==> src/rtl/i2s_audio_bridge.sv <==
// I2S master bridge between the 48 kHz parallel PCM interface and a stereo codec.
// Define I2S_RX_EN to build the ADC capture path (audio_li/audio_ri); otherwise they read 0.
module i2s_audio_bridge #(
  parameter int unsigned FRAME_CYCLES = 1250
) (
  input  logic        clk,
  input  logic        rstn,
  input  logic        audio_en,
  input  logic [15:0] audio_lo,
  input  logic [15:0] audio_ro,
  output logic [15:0] audio_li,
  output logic [15:0] audio_ri,
  output logic        i2s_bclk,
  output logic        i2s_lrck,
  output logic        i2s_sdo,
  input  logic        i2s_sdi,
  output logic        i2s_active,
  output logic        frame_err
);

  typedef enum logic {IDLE, RUN} state_t;

  state_t      state;
  logic [10:0] cyc;
  logic [10:0] acc;
  logic [6:0]  t;
  logic [15:0] tx_l;
  logic [15:0] tx_r;
  logic [11:0] s;
  logic [6:0]  p;
  logic        last_cyc;
  logic        toggle;
  logic        tx_bit;

  assign s        = {1'b0, acc} + 12'd128;
  // Period index for toggle t: rising t=2p, falling t=2p-1 both map to p.
  assign p        = 7'(({1'b0, t} + 8'd1) >> 1);
  assign last_cyc = (cyc == 11'(FRAME_CYCLES - 1));
  assign toggle   = (state == RUN) && !audio_en && !last_cyc && (s >= 12'(FRAME_CYCLES));

  always_comb begin
    tx_bit = 1'b0;
    if (p >= 7'd1 && p <= 7'd16)
      tx_bit = tx_l[4'(7'd16 - p)];
    else if (p >= 7'd33 && p <= 7'd48)
      tx_bit = tx_r[4'(7'd48 - p)];
  end

  always_ff @(posedge clk or negedge rstn) begin
    if (!rstn) begin
      state      <= IDLE;
      cyc        <= '0;
      acc        <= '0;
      t          <= '0;
      tx_l       <= '0;
      tx_r       <= '0;
      i2s_bclk   <= 1'b0;
      i2s_lrck   <= 1'b0;
      i2s_sdo    <= 1'b0;
      i2s_active <= 1'b0;
      frame_err  <= 1'b0;
    end else begin
      frame_err <= 1'b0;
      if (audio_en) begin
        frame_err  <= (state == RUN) && !last_cyc;
        state      <= RUN;
        i2s_active <= 1'b1;
        cyc        <= '0;
        acc        <= '0;
        t          <= '0;
        i2s_bclk   <= 1'b0;
        i2s_lrck   <= 1'b0;
        i2s_sdo    <= 1'b0;
        tx_l       <= audio_lo;
        tx_r       <= audio_ro;
      end else if (state == RUN) begin
        if (last_cyc) begin
          state      <= IDLE;
          i2s_active <= 1'b0;
          frame_err  <= 1'b1;
          i2s_bclk   <= 1'b0;
          i2s_lrck   <= 1'b0;
          i2s_sdo    <= 1'b0;
        end else begin
          cyc <= cyc + 11'd1;
          if (toggle) begin
            acc      <= 11'(s - 12'(FRAME_CYCLES));
            i2s_bclk <= ~i2s_bclk;
            t        <= t + 7'd1;
            if (t[0] && t != 7'd127) begin
              i2s_lrck <= (p >= 7'd32);
              i2s_sdo  <= tx_bit;
            end
          end else begin
            acc <= s[10:0];
          end
        end
      end
    end
  end

`ifdef I2S_RX_EN
  logic        sdi_meta;
  logic        sdi_sync;
  logic [15:0] rx_l;
  logic [15:0] rx_r;

  always_ff @(posedge clk or negedge rstn) begin
    if (!rstn) begin
      sdi_meta <= 1'b0;
      sdi_sync <= 1'b0;
      rx_l     <= '0;
      rx_r     <= '0;
      audio_li <= '0;
      audio_ri <= '0;
    end else begin
      sdi_meta <= i2s_sdi;
      sdi_sync <= sdi_meta;
      if (toggle && !t[0]) begin
        if (p >= 7'd1 && p <= 7'd16)
          rx_l <= {rx_l[14:0], sdi_sync};
        if (p >= 7'd33 && p <= 7'd48)
          rx_r <= {rx_r[14:0], sdi_sync};
        // Right LSB arrives on this same edge, so it is merged in directly.
        if (t == 7'd96) begin
          audio_li <= rx_l;
          audio_ri <= {rx_r[14:0], sdi_sync};
        end
      end
    end
  end
`else
  logic unused_sdi;
  assign unused_sdi = i2s_sdi;
  assign audio_li   = '0;
  assign audio_ri   = '0;
`endif

endmodule
==> config.mk <==
export PLATFORM = ihp-sg13g2
export DESIGN_NAME = i2s_audio_bridge
export DESIGN_NICKNAME = d
export VERILOG_FILES = /design/src/rtl/i2s_audio_bridge.sv
export SDC_FILE = /design/constraint.sdc
export NUM_CORES = 1
export LEC_CHECK = 0
export BUFFER_PORTS_ARGS = -buffer_cell sg13g2_buf_2
export CELL_PAD_IN_SITES_DETAIL_PLACEMENT = 0
export CELL_PAD_IN_SITES_GLOBAL_PLACEMENT = 1
export CORE_MARGIN = 25
export CORE_UTILIZATION = 46
export CTS_BUF_LIST = sg13g2_buf_2 sg13g2_buf_4 sg13g2_buf_8
export CTS_CLUSTER_DIAMETER = 30
export DETAILED_ROUTE_END_ITERATION = 6
export GPL_TIMING_DRIVEN = 0
export PLACE_DENSITY_LB_ADDON = 0.1
export SYNTH_ARGS = -nofsm -noshare
export SYNTH_HDL_FRONTEND = slang
export SYNTH_SLANG_ARGS = --single-unit
==> constraint.sdc <==
create_clock -name clk -period 1.35 [get_ports clk]
set_input_delay 0.2025 -clock clk [delete_from_list [all_inputs] [get_ports clk]]
set_output_delay 0.2025 -clock clk [all_outputs]
set_load 0.1 [all_outputs]
* Word-level counts from Yosys, hierarchy flattened
Cells that the tools add are included.
Storage, ports and cells: flip-flop bits (word level) 67
Cells by class: add/sub/neg operators 7, order comparisons 8, equal/unequal tests 3, multiplexer cells 40, bitwise gates (word level) 1, reduce and logical (&&, ||, !) cells 19
Operators by type and width (count):
- 11-bit two-way mux | 7
- 7-bit two-way mux | 4
- 1-bit two-way mux | 27
- 7-bit by 6-bit >= comparator with 1-bit output, second input constant | 2
- 11-bit by 8-bit adder with 12-bit output, second input constant | 1
- 12-bit by 11-bit >= comparator with 1-bit output, second input constant | 1
- 11-bit by 1-bit adder with 11-bit output, second input constant | 1
- 11-bit == test, second input constant | 1
- 11-bit subtractor, second input constant | 1
- 4-bit by 5-bit less-than comparator with 1-bit output, second input constant | 2
- 7-bit by 1-bit adder with 8-bit output, second input constant | 1
- 1-bit binary-select mux with 4-bit select | 2
- 1-bit by 4-bit subtractor with 4-bit output, first input constant | 2
- 7-bit by 1-bit adder with 7-bit output, second input constant | 1
- 7-bit by 1-bit >= comparator with 1-bit output, second input constant | 1
- 7-bit by 5-bit less-or-equal comparator with 1-bit output, second input constant | 1
- 7-bit by 6-bit less-or-equal comparator with 1-bit output, second input constant | 1
- 1-bit logical AND | 7
- 7-bit inequality test, second input constant | 1
- 2-bit AND reduction | 3
- 3-bit AND reduction | 2
- 2-bit nonzero test | 3
- 3-bit nonzero test | 2
- 1-bit zero test | 2
- 2 further kinds | 2

* Logic depth before layout (Yosys ltp)
Gate-level depths: netlist of run 1.
depth in word-level cells 11, depth in mapped cells 9, depth with buffers taken out 7

* Least setup slack after synthesis of run 1
OpenSTA, ideal clock, no wires.
path type flip-flop to flip-flop, start register state, end register cyc[10], setup time 0.122 ns, arrival time 0.981 ns, data required time 1.228 ns, slack 0.247 ns, cell stages (with the launch flop) 8, path buffers 0, clock period less this slack 1.103 ns, cell sequence dfrbpq_1 > nand3_1 > nor2_2 > and3_1 > nor2b_2 > nand3_1 > xnor2_1 > nor2_1
Between the ends: cells in the longest elaborated chain, start to end 2
RTL lines:
- from (decl) | line 23 | state_t state;
- from (signal assigned) | line 51 | state <= IDLE;
- from (signal assigned) | line 66 | state <= RUN;
- from (signal assigned) | line 78 | state <= IDLE;
- 2-bit nonzero test (no line)
- 2-bit AND reduction (no line)
- to (signal assigned) | line 85 | cyc <= cyc + 11'd1;
- to (decl) | line 24 | logic [10:0] cyc;
No other way between the ends. A chain may end at the register's enable or synchronous reset.

* Worst setup path after layout of run 1
start register t[0], end register i2s_sdo
Between the ends: cells in the longest elaborated chain, start to end 11, elaborated cells on any way between the ends 24
RTL lines:
- from (decl) | line 26 | logic [6:0] t;
- from (signal assigned) | line 89 | t <= t + 7'd1;
- 7-bit by 1-bit adder with 8-bit output | line 37 | assign p = 7'(({1'b0, t} + 8'd1) >> 1);
- 1-bit by 4-bit subtractor with 4-bit output | line 44, 46
- 1-bit binary-select mux with 4-bit select | line 46 | tx_bit = tx_r[4'(7'd48 - p)];
- 1-bit two-way mux (not written as such) | line 46
- 1-bit two-way mux | line 45 | else if (p >= 7'd33 && p <= 7'd48)
- 1-bit two-way mux | line 43 | if (p >= 7'd1 && p <= 7'd16)
- 1-bit two-way mux | line 90 | if (t[0] && t != 7'd127) begin
- 1-bit two-way mux | line 86 | if (toggle) begin
- 1-bit two-way mux | line 77 | if (last_cyc) begin
- 1-bit two-way mux | line 76 | end else if (state == RUN) begin
- 1-bit two-way mux | line 64 | if (audio_en) begin
- to (signal assigned) | line 92 | i2s_sdo <= tx_bit;
- to (decl) | line 15 | output logic i2s_sdo,
Several ways; a longest one is shown, not always the timed one. The select of a mux whose other input is x is not followed.

==> results of run 1 <==
-- cell usage in the layout (no fill, tap or decap), drive strengths merged --
cell and count:
o21ai 30, nor3 10, or4 1, dlygate4sd3 1, tielo 32, nand3 12
nand3b 1, and3 2, xor2 6, nor2b 10, nor4 4, nor2 46
a21oi 12, and2 11, buf 155, dfrbpq 66, a22oi 10, mux2 32
a221oi 11, a21o 8, nand2b 10, inv 31, xnor2 23, nand2 24
nand4 1
-- power by group through the flow --
stage | clock network [mW] | logic (mW) | registers, mW
floorplan | 0 | 0.334 | 2.80
global placement | 0 | 0.419 | 2.81
detailed placement | 0 | 0.438 | 2.81
CTS | 1.54 | 0.440 | 2.79
global route | 1.65 | 0.484 | 2.80
finish | 1.52 | 0.450 | 2.79
-- state kept, by name (all words and copies together), names as in the netlist --
register    count
frame_err       1
tx_r           16
i2s_lrck        1
i2s_sdo         1
cyc            11
tx_l           16
state           1
i2s_bclk        1
i2s_active      1
t               7
acc            10
-- critical path, cell delays in order, from the launching register on --
cell             delay [ns]
sg13g2_dfrbpq_2        0.21
sg13g2_buf_16          0.09
sg13g2_nor2_1          0.21
sg13g2_nand3_1         0.25
sg13g2_buf_2           0.15
sg13g2_o21ai_1         0.05
sg13g2_a221oi_1        0.10
sg13g2_o21ai_1         0.13
sg13g2_o21ai_1         0.08
-- per-layer routing --
metal   part of all wire  vias up  wire length [um]
Metal5                 0        -                 0
Metal4             0.029        0               412
Metal3              0.41       79              5990
Metal2              0.56     1385              8050
Metal1                 -     1645                 -
-- final cells by class --
type	count	area [um^2]	area share
buffer	49	512	0.0608
clock buffer	17	392	0.0466
clock inverter	14	76.2	0.00905
inverter	17	99.8	0.0119
multi-input combinational	264	2930	0.348
sequential	66	3240	0.385
tie	32	232	0.0276
timing repair buffer	90	938	0.111
-- cells by family (layout without fill, tap and decap cells) --
logic type	Yosys count	after routing	synth area share
AOI/OAI and AO/OA	71	71	0.114
xor gates and xnor gates	29	29	0.0632
and+or+nand+nor	132	132	0.171
muxes	32	32	0.0872
buffers and inverters	67	187	0.0777
other	1	32	0.00109
DFF	66	66	0.486
-- stage by stage --
| stage | hold slack [ns] | setup WS, ns | std cells | cell area, um^2 | total power, mW |
|---|---|---|---|---|---|
| 6_report | 0.0346 | -0.0398 | 549 | 8420 | 4.76 |
| 3_5_place_dp | 0.287 | -0.397 | 496 | 7440 | 3.25 |
| 2_1_floorplan | 0.272 | 0.247 | 429 | 6880 | 3.13 |
| 5_1_grt | 0.000261 | -0.0733 | 549 | 8420 | 4.93 |
| 4_1_cts | 0.0218 | -0.0204 | 537 | 8040 | 4.77 |
| 3_3_place_gp | 0.283 | -0.000959 | 467 | 7230 | 3.23 |
-- worst max-delay path by stage --
stage                     cells after the start  slack (ns)      end
after floorplan                               7        0.25  cyc[10]
after global placement                        7      -0.001  i2s_sdo
after detailed placement                     10       -0.40  i2s_sdo
after CTS                                    10       -0.02  i2s_sdo
after global routing                          9       -0.07  i2s_sdo
final                                         8       -0.04  i2s_sdo
-- what timing repair did --
| item | CTS | global route |
|---|---|---|
| setup buffers | 10 | 13 |
| pin swaps | 4 | 16 |
| hold buffers | 0 | 1 |
| resized for setup | 16 | 31 |
| hold endpoints to repair | 0 | 1 |
| endpoints found under the setup margin | 8 | 14 |
==> results.md, run 1 <==
Worst setup path:
- The reg-to-reg endpoint is i2s_sdo.
- Measured in cells, the most critical reg-to-reg path has a length of 8.
- The endpoint type of the worst setup path is a register.
- The startpoint of the lowest-slack register-to-register path is t[0].
- The worst setup path is launched from a register.
- The worst register-to-register path has a setup slack of -0.04 ns.
- By startpoint and endpoint, the worst setup path is classified as register to register.
- The critical path required time is roughly 1.6 ns.
- The data arrival time of the worst path is 1.60 ns.
- The most critical setup path has its startpoint at t[0].
- In this run the worst path has a maximum fanout of 8.

Die:
- The number of well taps is 0.
- The die covers 29000 um^2.
- The die is 170 um tall.
- The number of core rows is 31.
- The core box area is 14000 um^2.
- The horizontal extent of the die is 170 um.
- For this design the top-level I/O count stands at 73.
- The initial core utilization is 0.475.

STA:
- In the final timing run, aggregate negative setup slack is -0.0398 ns.
- In the finished design, the share of the clock period the worst path needs comes to 1.03.
- The number of hold violations in the final report is 0.
- The smallest setup slack after layout is -0.0398 ns.
- The maximum operating frequency is a little over 700 MHz.
- The number of endpoints failing setup at the final stage is 1.
- The number of max-fanout violations in the final report is 1.
- At the pin with the least slew margin, the transition time is about 0.25 ns.
- The minimum clock period is 1.39 ns.
- The final count of pins violating max slew is 0.
- Across the routed clock network, the largest skew measured is 0.00350 ns.
- Setup repair after global routing could not meet its margin everywhere.
- The worst slew margin relative to its limit is 0.898.

Yosys:
- The post-synthesis cell count is about 400.
- Yosys attributes the largest share of cell area to sg13g2_dfrbpq_1, sg13g2_mux2_1, sg13g2_xnor2_1, sg13g2_nor2_1, sg13g2_buf_1.
- For this run, the register share of the synthesized area comes to 0.486.
- The proportion of netlist area held by the largest area contributor is 0.486.
- In the synthesized netlist the dominant register cell turns out to be sg13g2_dfrbpq_1.
- Of all cell types, the one taking the most synthesized area is sg13g2_dfrbpq_1.
- The most repeated cell in the gate-level netlist after synthesis is sg13g2_dfrbpq_1.
- For this run, the number of Yosys warnings is 1.
- Sorting the synthesized cells by how often they occur yields sg13g2_dfrbpq_1, sg13g2_nor2_1, sg13g2_buf_1, sg13g2_mux2_1, sg13g2_o21ai_1.
- The mean instance size in the synthesized netlist is 16.7 um^2.
- Synthesis inferred 66 register bits.
- Synthesis instantiated 35 different standard cells from the library.
- The synthesized area is 6660 um^2.

Finish:
- Counting the fill cells in the layout gives 751.
- The antenna cell count is 0.
- Measured on the finished design, the core utilization comes to 0.601.
- The layout-stage area growth over the synthesis result is 26.5%.
- The final layout net count is about 570.
- Of the cells placed in the final design, the portion with a size suffix greater than 1 is 0.173.

Detailed routing:
- The detailed-routing iteration count for the pre-antenna-repair pass is 4.
- The vias after detailed routing is 3109.
- For this run, design rule violations remaining after detail routing come to 0.
- After detailed routing, the average wire length per cell comes to 26.3 um.
- Using the TritonRoute via totals, the vias-per-cell ratio works out to 5.66.
- The detailed router finished its first iteration with 194 violations.
- The count of antenna-violating nets left after detailed routing is 0.
- The final layout contains routed wiring with a total length of 14500 um.

Global routing:
- The peak-usage layer in the global routing report is Metal2.
- The number of global-route vias before repair is roughly 3.2k.
- The initial antenna violation count is 0.
- In the global route stage, Metal3 resource usage came out at 0.102.
- The aggregate global-route resource usage is 0.0671.
- The residual overflow from global routing is 0.
- The first-pass GRT wire length is 21600 um.
- In the global route stage, Metal4 resource usage came out at 0.00172.
- Entering global routing, the biggest net connects 17 pins.
- The Metal2 demand-to-capacity share in global routing is 0.173.

Run status:
- The run finished, with violations left.
- The final reports fail on max-fanout violations, negative setup slack.

Clock network:
- CTS built an H-tree with a depth of 4.
- In this run the deepest clock path goes through 2 buffers.
- Clock tree synthesis inserted a total of 17 buffers.
- The later-pin clock latency in the skew report is between 0.3 and 0.4 ns.
- After clock tree synthesis, the clock-pin slew on the worst setup and hold paths is 0.03 ns.
- The CTS sink count is 66.
- The TritonCTS clock tree is done.
- The root buffer cell chosen for the clock tree is sg13g2_buf_4.

Placed design:
- The congestion estimate from routability-driven global placement came to 0.491.
- The count of buffers from port buffering is 38.
- The detailed placer's ending HPWL is 10800 um.

Power and ir drop:
- Dividing total power by cell area gives a power density of 565 nW/um^2.
- The internal power of the cells is between 3 and 4 mW.
- The share of total power dissipated in combinational logic is 0.094.
- The power share of the clock group is 0.320.
- The fraction of power spent switching nets is 0.201.
- Summed over all nets, the switching power comes to 0.954 mW.
- The leakage component of the power is 403 nW.
- The share of total power dissipated in sequential elements is 0.585.
- The worst-case vdd ir drop is 0.0119 V.

Flow run:
- The max-capacitance violation count is 0.

Worst hold path:
- The hold path depth is 3.
- For hold timing, the worst endpoint is tx_r[11].
- The worst hold path belongs to the class input port to register.
- The startpoint identified for the worst hold timing path is audio_ro[11].
Power figures use the tool's default switching activity.
==> inputs of run 2 (changes only) <==
Settings changed: CORE_UTILIZATION 46 to 45.
==> run 2 against run 1 <==
Against the previous run: the flow finishes with violations (max-fanout violations); via count down 3.6%; register-to-register slack better by 0.14 ns; routed wire length down 4.5%; clock power about the same; critical path depth up 1; sequential cell count unchanged; maximum frequency up 11%; setup slack better by 0.14 ns; cell count down 1.5%; final area down 2.0%; count of clock-buffer cells in the layout unchanged; utilization down 1.9 points.
==> results.md, run 2 (synthesis gave the netlist of run 1 again) <==
Flow run:
- The max-capacitance violation count came to 0 (unchanged).

Finish:
- The largest registers in the layout are tx_l x16, tx_r x16, cyc x11.
- Leaving out fill and tap cells, the most frequent cell in the layout is sg13g2_buf_1.
- In the layout the commonest cells are sg13g2_buf_1, sg13g2_dfrbpq_1, sg13g2_nor2_1.
- The final layout net count was 565 (-1.4%).
- The final core area utilization is 0.582 (-0.0192).
- The layout-stage area growth over the synthesis result is 23.9%.
- The antenna cell count is 0 (unchanged).
- The share of final-layout standard cells stronger than drive strength 1 was 0.166 (-0.00668).
- The final instance area came to 8250 um^2 (-2.0%).

Placed design:
- The cell area reported after detailed placement came to 7440 um^2 (about the same).
- The final weighted congestion in routability-driven placement is 0.505 (+2.8%).
- The count of buffers from port buffering was 38 (unchanged).
- The detailed placer's ending HPWL is 10800 um (-0.27%).

Detailed routing:
- The Metal4 routed wirelength was 334 um (-19%).
- The number of design rule violations left after detail routing is 0 (unchanged).
- The Metal2 routed wirelength after detailed routing is 7620 um (-5.4%).
- The count of antenna-violating nets left after detailed routing was 0 (unchanged).
- The detailed-routing iteration count for the pre-antenna-repair pass is 4 (unchanged).
- The routed wire length is 13800 um (-4.5%).
- The detail-routed via count per cell came to 5.54 (-2.2%).
- The wire length on Metal3 is 5800 um (-3.1%).
- The detailed router's first-iteration violation count came to 172 (-11%).
- The vias after detailed routing came to 2996 (-3.6%).
- The final routed wire length divided by cell count came to 25.5 um (-3.1%).

Global routing:
- The aggregate global-route resource usage is 0.0639 (-0.00314).
- The first-pass GRT wire length came to 20700 um (-4.2%).
- The pin count of the biggest net entering global routing came to 17 (unchanged).
- The initial antenna violation count is 0 (unchanged).
- The residual overflow from global routing is 0 (unchanged).
- The number of global-route vias before repair was 3097 (-2.0%).

Worst setup path:
- The largest incremental delay on the critical path came to 0.21 ns (-0.04 ns).
- The cell repeated most along the worst path is sg13g2_o21ai_1.
- The startpoint class of the critical path is a register.
- The maximum fanout along the worst path is 8 (unchanged).
- The depth of the most critical reg-to-reg path is 9 (+1).
- The type of the setup path with the least slack is register to register.
- The number of buffers and inverters on the critical path is 3 (+1).
- The slowest stage of the critical path is the sg13g2_dfrbpq_2 cell.
- The signal on the critical path passes through buf_16, buf_8, buf_8, o21ai_1, a221oi_1, o21ai_1, a221oi_1, o21ai_1, o21ai_1.
- The family of cells with the greatest summed delay on the critical path is compound AO/OA/AOI/OAI gates.
- The endpoint type of the worst setup path is a register.
- The data arrival time of the worst path came to 1.46 ns (-0.14 ns).
- The critical path required time is 1.56 ns (about the same).
- The total number of cells along the worst setup path came to 9 (+1).

STA:
- The number of hold violations in the final report is 0 (unchanged).
- The post-route worst hold slack is 0.0331 ns (-0.00143 ns).
- The fraction of the cycle the final worst path needs is 0.927 (-0.102).
- The minimum clock period is 1.25 ns (-0.138 ns).
- The number of max-fanout violations in the final report is 1 (unchanged).
- The clock skew is 0.0101 ns (+0.00657 ns).
- The worst slew margin relative to its limit was 0.903 (+0.00445).
- The maximum operating frequency is 799 MHz (+11%).
- The actual transition at the worst max-transition pin came to 0.243 ns (-0.0112 ns).
- The final count of pins violating max slew is 0 (unchanged).
- The number of endpoints failing setup at the final stage was 0 (-1).

Worst hold path:
- The worst min-delay path category is input port to register.
- The hold path depth is 3 (unchanged).

Die:
- The number of core rows is 31 (unchanged).
- The overall die area came to 29500 um^2 (+1.6%).
- The number of well taps is 0 (unchanged).
- The number of I/O pins is 73 (unchanged).
- The horizontal extent of the die is 172 um (+0.78%).
- The core box area is 14200 um^2 (+1.2%).
- The initial core utilization is 0.470 (-0.00566).
- The height of the chip is 172 um (+0.78%).

Power and ir drop:
- The leakage component of the power is 417 nW (+3.6%).
- The worst-case vdd ir drop was 0.00832 V (-30%).
- The fraction of power spent switching nets is 0.197 (-0.00350).
- The power share of the clock group is 0.318 (-0.002).
- The sequential cell fraction of total power is 0.588 (+0.003).
- The net switching power of the design is 0.934 mW (-2.1%).
- The power consumption is 4.74 mW (-0.36%).
- The internal power of the cells came to 3.81 mW (about the same).
- The combinational group share of total power was 0.094 (about the same).
- The power density over the cells is 575 nW/um^2 (+1.7%).

Clock network:
- The total clock buffers created by CTS is 17 (unchanged).
- The root buffer cell is sg13g2_buf_4.
- The number of H-tree levels is 4 (unchanged).
- The TritonCTS clock tree is done.
- The CTS sink count is 66 (unchanged).
- The later-pin clock latency in the skew report is 0.34 ns (about the same).
- The clock-pin slew on the worst setup and hold paths came to 0.04 ns (about the same).
- The maximum clock path buffer count is 2 (unchanged).

Run status:
- The flow ran to the end, but the final reports show violations.
- The checks that failed: max-fanout violations.
run 2: changes by cell type in the layout (fill, tap and decap cells not counted), sizes merged:
cell,change
buf,-10
dlygate4sd3,+2
run 2: worst paths after layout:
kind / from / endpoint / slack (ns)
worst max-delay path: t[0] / i2s_sdo / 0.1
worst min-delay path: audio_ro[10] / tx_r[10] / 0.03
worst max register to register: t[0] / i2s_sdo / 0.1
worst min register to register: tx_r[11] / tx_r[11] / 0.30
max in group asynchronous: rstn / tx_l[6] / 0.44
min in group asynchronous: rstn / tx_r[15] / 0.18
run 2: repair_timing:
action                                 in CTS  in global routing
setup buffers                               2                 10
setup endpoints to repair                   9                 10
hold buffers                                0                  3
gates resized for setup                    17                 20
endpoints found under the hold margin       0                  3
pin swaps                                   3                 17
run 2: cell type report:
class	count	area [um^2]
sequential	66	3240
fill	784	5930
timing repair buffer	83	858
multi-input combinational	264	2910
clock inverter	14	76.2
buffer	48	428
inverter	17	107
tie	32	232
clock buffer	17	392
run 2: power by group through the flow:
stage	Clock [mW]	Sequential, mW	Combinational, mW
floorplan	0	2.80	0.334
global placement	0	2.81	0.418
detailed placement	0	2.81	0.436
CTS	1.54	2.79	0.438
global route	1.64	2.79	0.483
finish	1.51	2.79	0.448
run 2: metrics by stage:
step / worst slack (ns) / TNS, ns / cells
floorplan: 0.247 / 0 / 429
global placement: -0.00788 / -0.00788 / 467
detailed placement: -0.401 / -1.55 / 497
CTS: -0.00780 / -0.00780 / 530
global route: -0.00455 / -0.00455 / 541
finish: 0.0984 / 0 / 541
run 2: worst register-to-register path, stage delays in order (launching register included):
cell	delay [ns]
sg13g2_dfrbpq_2	0.21
sg13g2_buf_16	0.09
sg13g2_buf_8	0.07
sg13g2_buf_8	0.08
sg13g2_o21ai_1	0.07
sg13g2_a221oi_1	0.18
sg13g2_o21ai_1	0.11
sg13g2_a221oi_1	0.14
sg13g2_o21ai_1	0.10
sg13g2_o21ai_1	0.09
run 2: routing by layer:
metal | share of wire | up-vias | track usage
Metal3 | 0.42 | 58 | 0.101
Metal1 | - | 1622 | -
Metal5 | 0.0027 | - | 0
Metal4 | 0.024 | 4 | 0
Metal2 | 0.55 | 1312 | 0.161
==> inputs of run 3 (changes only) <==
Settings changed: REMOVE_ABC_BUFFERS set to 1.
==> run 3 against run 2 <==
Against the previous run: the run still ends with max-fanout violations unresolved; final area fell by 2.4%; first-iteration DRC count is 28% lower; setup slack lost 0.021 ns; largest cell class unchanged; total power down 0.70%.
==> results.md, run 3 (synthesis gave the netlist of run 1 again) <==
Worst setup path:
- The maximum fanout along the worst path is 7 (-1).
- The worst setup path startpoint is cyc[6].
- The type of the setup path with the least slack is register to register.
- The data arrival time of the worst path is 1.48 ns (+0.02 ns).
- In this run the critical register-to-register path is launched from cyc[6].
- The worst setup path is launched from a register.
- The critical path required time came to 1.56 ns (about the same).
- The endpoint type of the worst setup path is a register.

Global routing:
- The pin count of the biggest net entering global routing is 17 (unchanged).
- The first-pass GRT wire length came to 19900 um (-3.9%).
- The number of global-route vias before repair was 3098 (+0.032%).
- The initial antenna violation count is 0 (unchanged).
- The aggregate global-route resource usage is 0.0606 (-0.00329).
- The residual overflow from global routing was 0 (unchanged).

Finish:
- Leaving out fill and tap cells, the most frequent cells in the layout are sg13g2_dfrbpq_1, sg13g2_buf_1, sg13g2_buf_2.
- The layout-stage area growth over the synthesis result is 20.9%.
- The final layout net count came to 550 (-2.7%).
- The antenna cell count is 0 (unchanged).
- The final core area utilization is 0.568 (-0.0141).
- The largest registers in the layout are tx_l x16, tx_r x16, cyc x11.
- The share of final-layout standard cells stronger than drive strength 1 is 0.192 (+0.0257).
- The number of fillers in the final layout came to 787 (+0.38%).
- The most common library cell in the layout ignoring fill and taps is sg13g2_dfrbpq_1.

Clock network:
- The total of hold buffers inserted after clock tree synthesis is 0 (unchanged).
- The CTS sink count was 66 (unchanged).
- The clock-pin slew on the worst setup and hold paths is 0.03 ns (about the same).
- The total clock buffers created by CTS is 17 (unchanged).
- The tree is rooted in a sg13g2_buf_4.
- The number of H-tree levels is 4 (unchanged).
- The later-pin clock latency in the skew report is 0.33 ns (about the same).
- The maximum clock path buffer count was 2 (unchanged).
- TritonCTS built the clock tree.

Flow run:
- The max-capacitance violation count is 0 (unchanged).

Die:
- The core box area is 14200 um^2 (unchanged).
- The number of I/O pins was 73 (unchanged).
- The overall die area came to 29500 um^2 (unchanged).
- The horizontal extent of the die is 172 um (unchanged).
- The initial core utilization is 0.470 (unchanged).
- The number of well taps is 0 (unchanged).
- The height of the chip is 172 um (unchanged).
- The number of core rows is 31 (unchanged).

Detailed routing:
- The routed wire length is 13300 um (-3.6%).
- The detail-routed via count per cell is 5.65 (+2.0%).
- The final routed wire length divided by cell count is 25.3 um (-0.88%).
- The Metal2 routed wirelength after detailed routing is 6410 um (-16%).
- The detailed router's first-iteration violation count was 124 (-28%).
- The wire length on Metal3 is 6480 um (+12%).
- The vias after detailed routing is 2971 (-0.83%).
- The count of antenna-violating nets left after detailed routing was 0 (unchanged).
- The number of design rule violations left after detail routing is 0 (unchanged).
- The Metal4 routed wirelength is 356 um (+6.6%).
- The detailed-routing iteration count for the pre-antenna-repair pass is 4 (unchanged).

STA:
- The fraction of the cycle the final worst path needs is 0.943 (+0.0156).
- The minimum clock period came to 1.27 ns (+0.0210 ns).
- The number of endpoints failing setup at the final stage is 0 (unchanged).
- The actual transition at the worst max-transition pin is 0.237 ns (-0.00618 ns).
- The number of hold violations in the final report is 0 (unchanged).
- The number of max-fanout violations in the final report is 1 (unchanged).
- The maximum operating frequency is 786 MHz (-1.7%).
- The worst slew margin relative to its limit is 0.905 (+0.00246).
- The smallest setup slack after layout is 0.0774 ns (-0.0210 ns).
- Setup repair after global routing could not meet its margin everywhere.
- The clock skew is 0.00518 ns (-0.00489 ns).
- The final count of pins violating max slew was 0 (unchanged).

Run status:
- The checks that failed: max-fanout violations.
- The flow ran to the end, but the final reports show violations.

Power and ir drop:
- The leakage component of the power is 426 nW (+2.1%).
- The worst-case vdd ir drop is 0.0160 V (+93%).
- The power density over the cells is 585 nW/um^2 (+1.8%).

Worst hold path:
- The worst min-delay path category is input port to register.
- The worst hold path begins at audio_lo[7].

Placed design:
- The worst setup timing slack at the placement stage was -0.217 ns (+0.184 ns).
- The final weighted congestion in routability-driven placement was 0.544 (+7.8%).
- The detailed placer's ending HPWL is 9860 um (-8.7%).
- The count of buffers from port buffering was 39 (+2.6%).
-- run 3: cell count changes in the layout (fill, tap and decap cells not counted), moves of 2 or more --
cell                  delta
sg13g2_buf_2             +7
sg13g2_dlygate4sd3_1     -3
sg13g2_buf_1            -15
sg13g2_buf_4             -2
sg13g2_buf_16            -2
sg13g2_nor3_2            +2
sg13g2_dfrbpq_1          -2
sg13g2_inv_2             +2
sg13g2_nor3_1            -2
sg13g2_dfrbpq_2          +2
-- run 3: path summary, 6_finish.rpt --
| kind | endpoint | slack (ns) | depth (start not counted) |
|---|---|---|---|
| setup / recovery | acc[5] | 0.08 | 10 |
| hold / removal | tx_l[7] | 0.03 | 3 |
| setup reg to reg | acc[5] | 0.08 | 10 |
| hold reg to reg | i2s_sdo | 0.30 | 2 |
| max in group asynchronous | cyc[10] | 0.59 | 4 |
| min in group asynchronous | tx_r[9] | 0.17 | 2 |
-- run 3: where the power goes --
part / switching [mW] / internal, mW
Clock: 0.580 / 0.923
Combinational: 0.293 / 0.130
Sequential: 0.0494 / 2.73
Total: 0.922 / 3.79
-- run 3: timing repair --
action	in CTS	in global routing
setup buffers	15	25
pin swaps	4	21
setup endpoints to repair	10	16
hold endpoints to repair	0	0
resized for setup	20	27
-- run 3: through the flow --
| step | power (mW) | hold WS [ns] | cells | setup TNS (ns) | cell area (um^2) |
|---|---|---|---|---|---|
| finish | 4.71 | 0.0344 | 526 | 0 | 8050 |
| global route | 4.87 | 0.00687 | 526 | -0.0988 | 8050 |
| CTS | 4.74 | 0.0159 | 504 | 0 | 7750 |
| detailed placement | 3.22 | 0.296 | 459 | -1.65 | 7110 |
| global placement | 3.21 | 0.294 | 418 | -1.04 | 6810 |
| floorplan | 3.10 | 0.255 | 379 | 0 | 6460 |
-- run 3: area by class of cell --
cell class | instances | area, um^2 | share of cell area
Inverter | 17 | 98.0 | 0.0122
Timing Repair Buffer | 116 | 1070 | 0.133
Clock inverter | 14 | 76.2 | 0.00947
Clock buffer | 17 | 392 | 0.0487
Sequential cell | 66 | 3240 | 0.403
Tie cell | 32 | 232 | 0.0289
Multi-Input combinational cell | 264 | 2930 | 0.365
-- run 3: layer usage --
layer	vias to the layer above	track usage	part of all wire
Metal1	1587	-	-
Metal2	1322	0.136	0.48
Metal3	58	0.109	0.49
Metal4	4	0	0.027
Metal5	-	0	0.0029
-- run 3: worst max-delay path, cell delays in order (launching register included) --
cell             delay, ns
sg13g2_dfrbpq_2       0.19
sg13g2_nand3_1        0.10
sg13g2_buf_2          0.10
sg13g2_nor4_2         0.10
sg13g2_a21o_1         0.18
sg13g2_buf_8          0.09
sg13g2_buf_4          0.10
sg13g2_nor2b_2        0.06
sg13g2_and2_1         0.08
sg13g2_xnor2_1        0.10
sg13g2_nor2_1         0.05
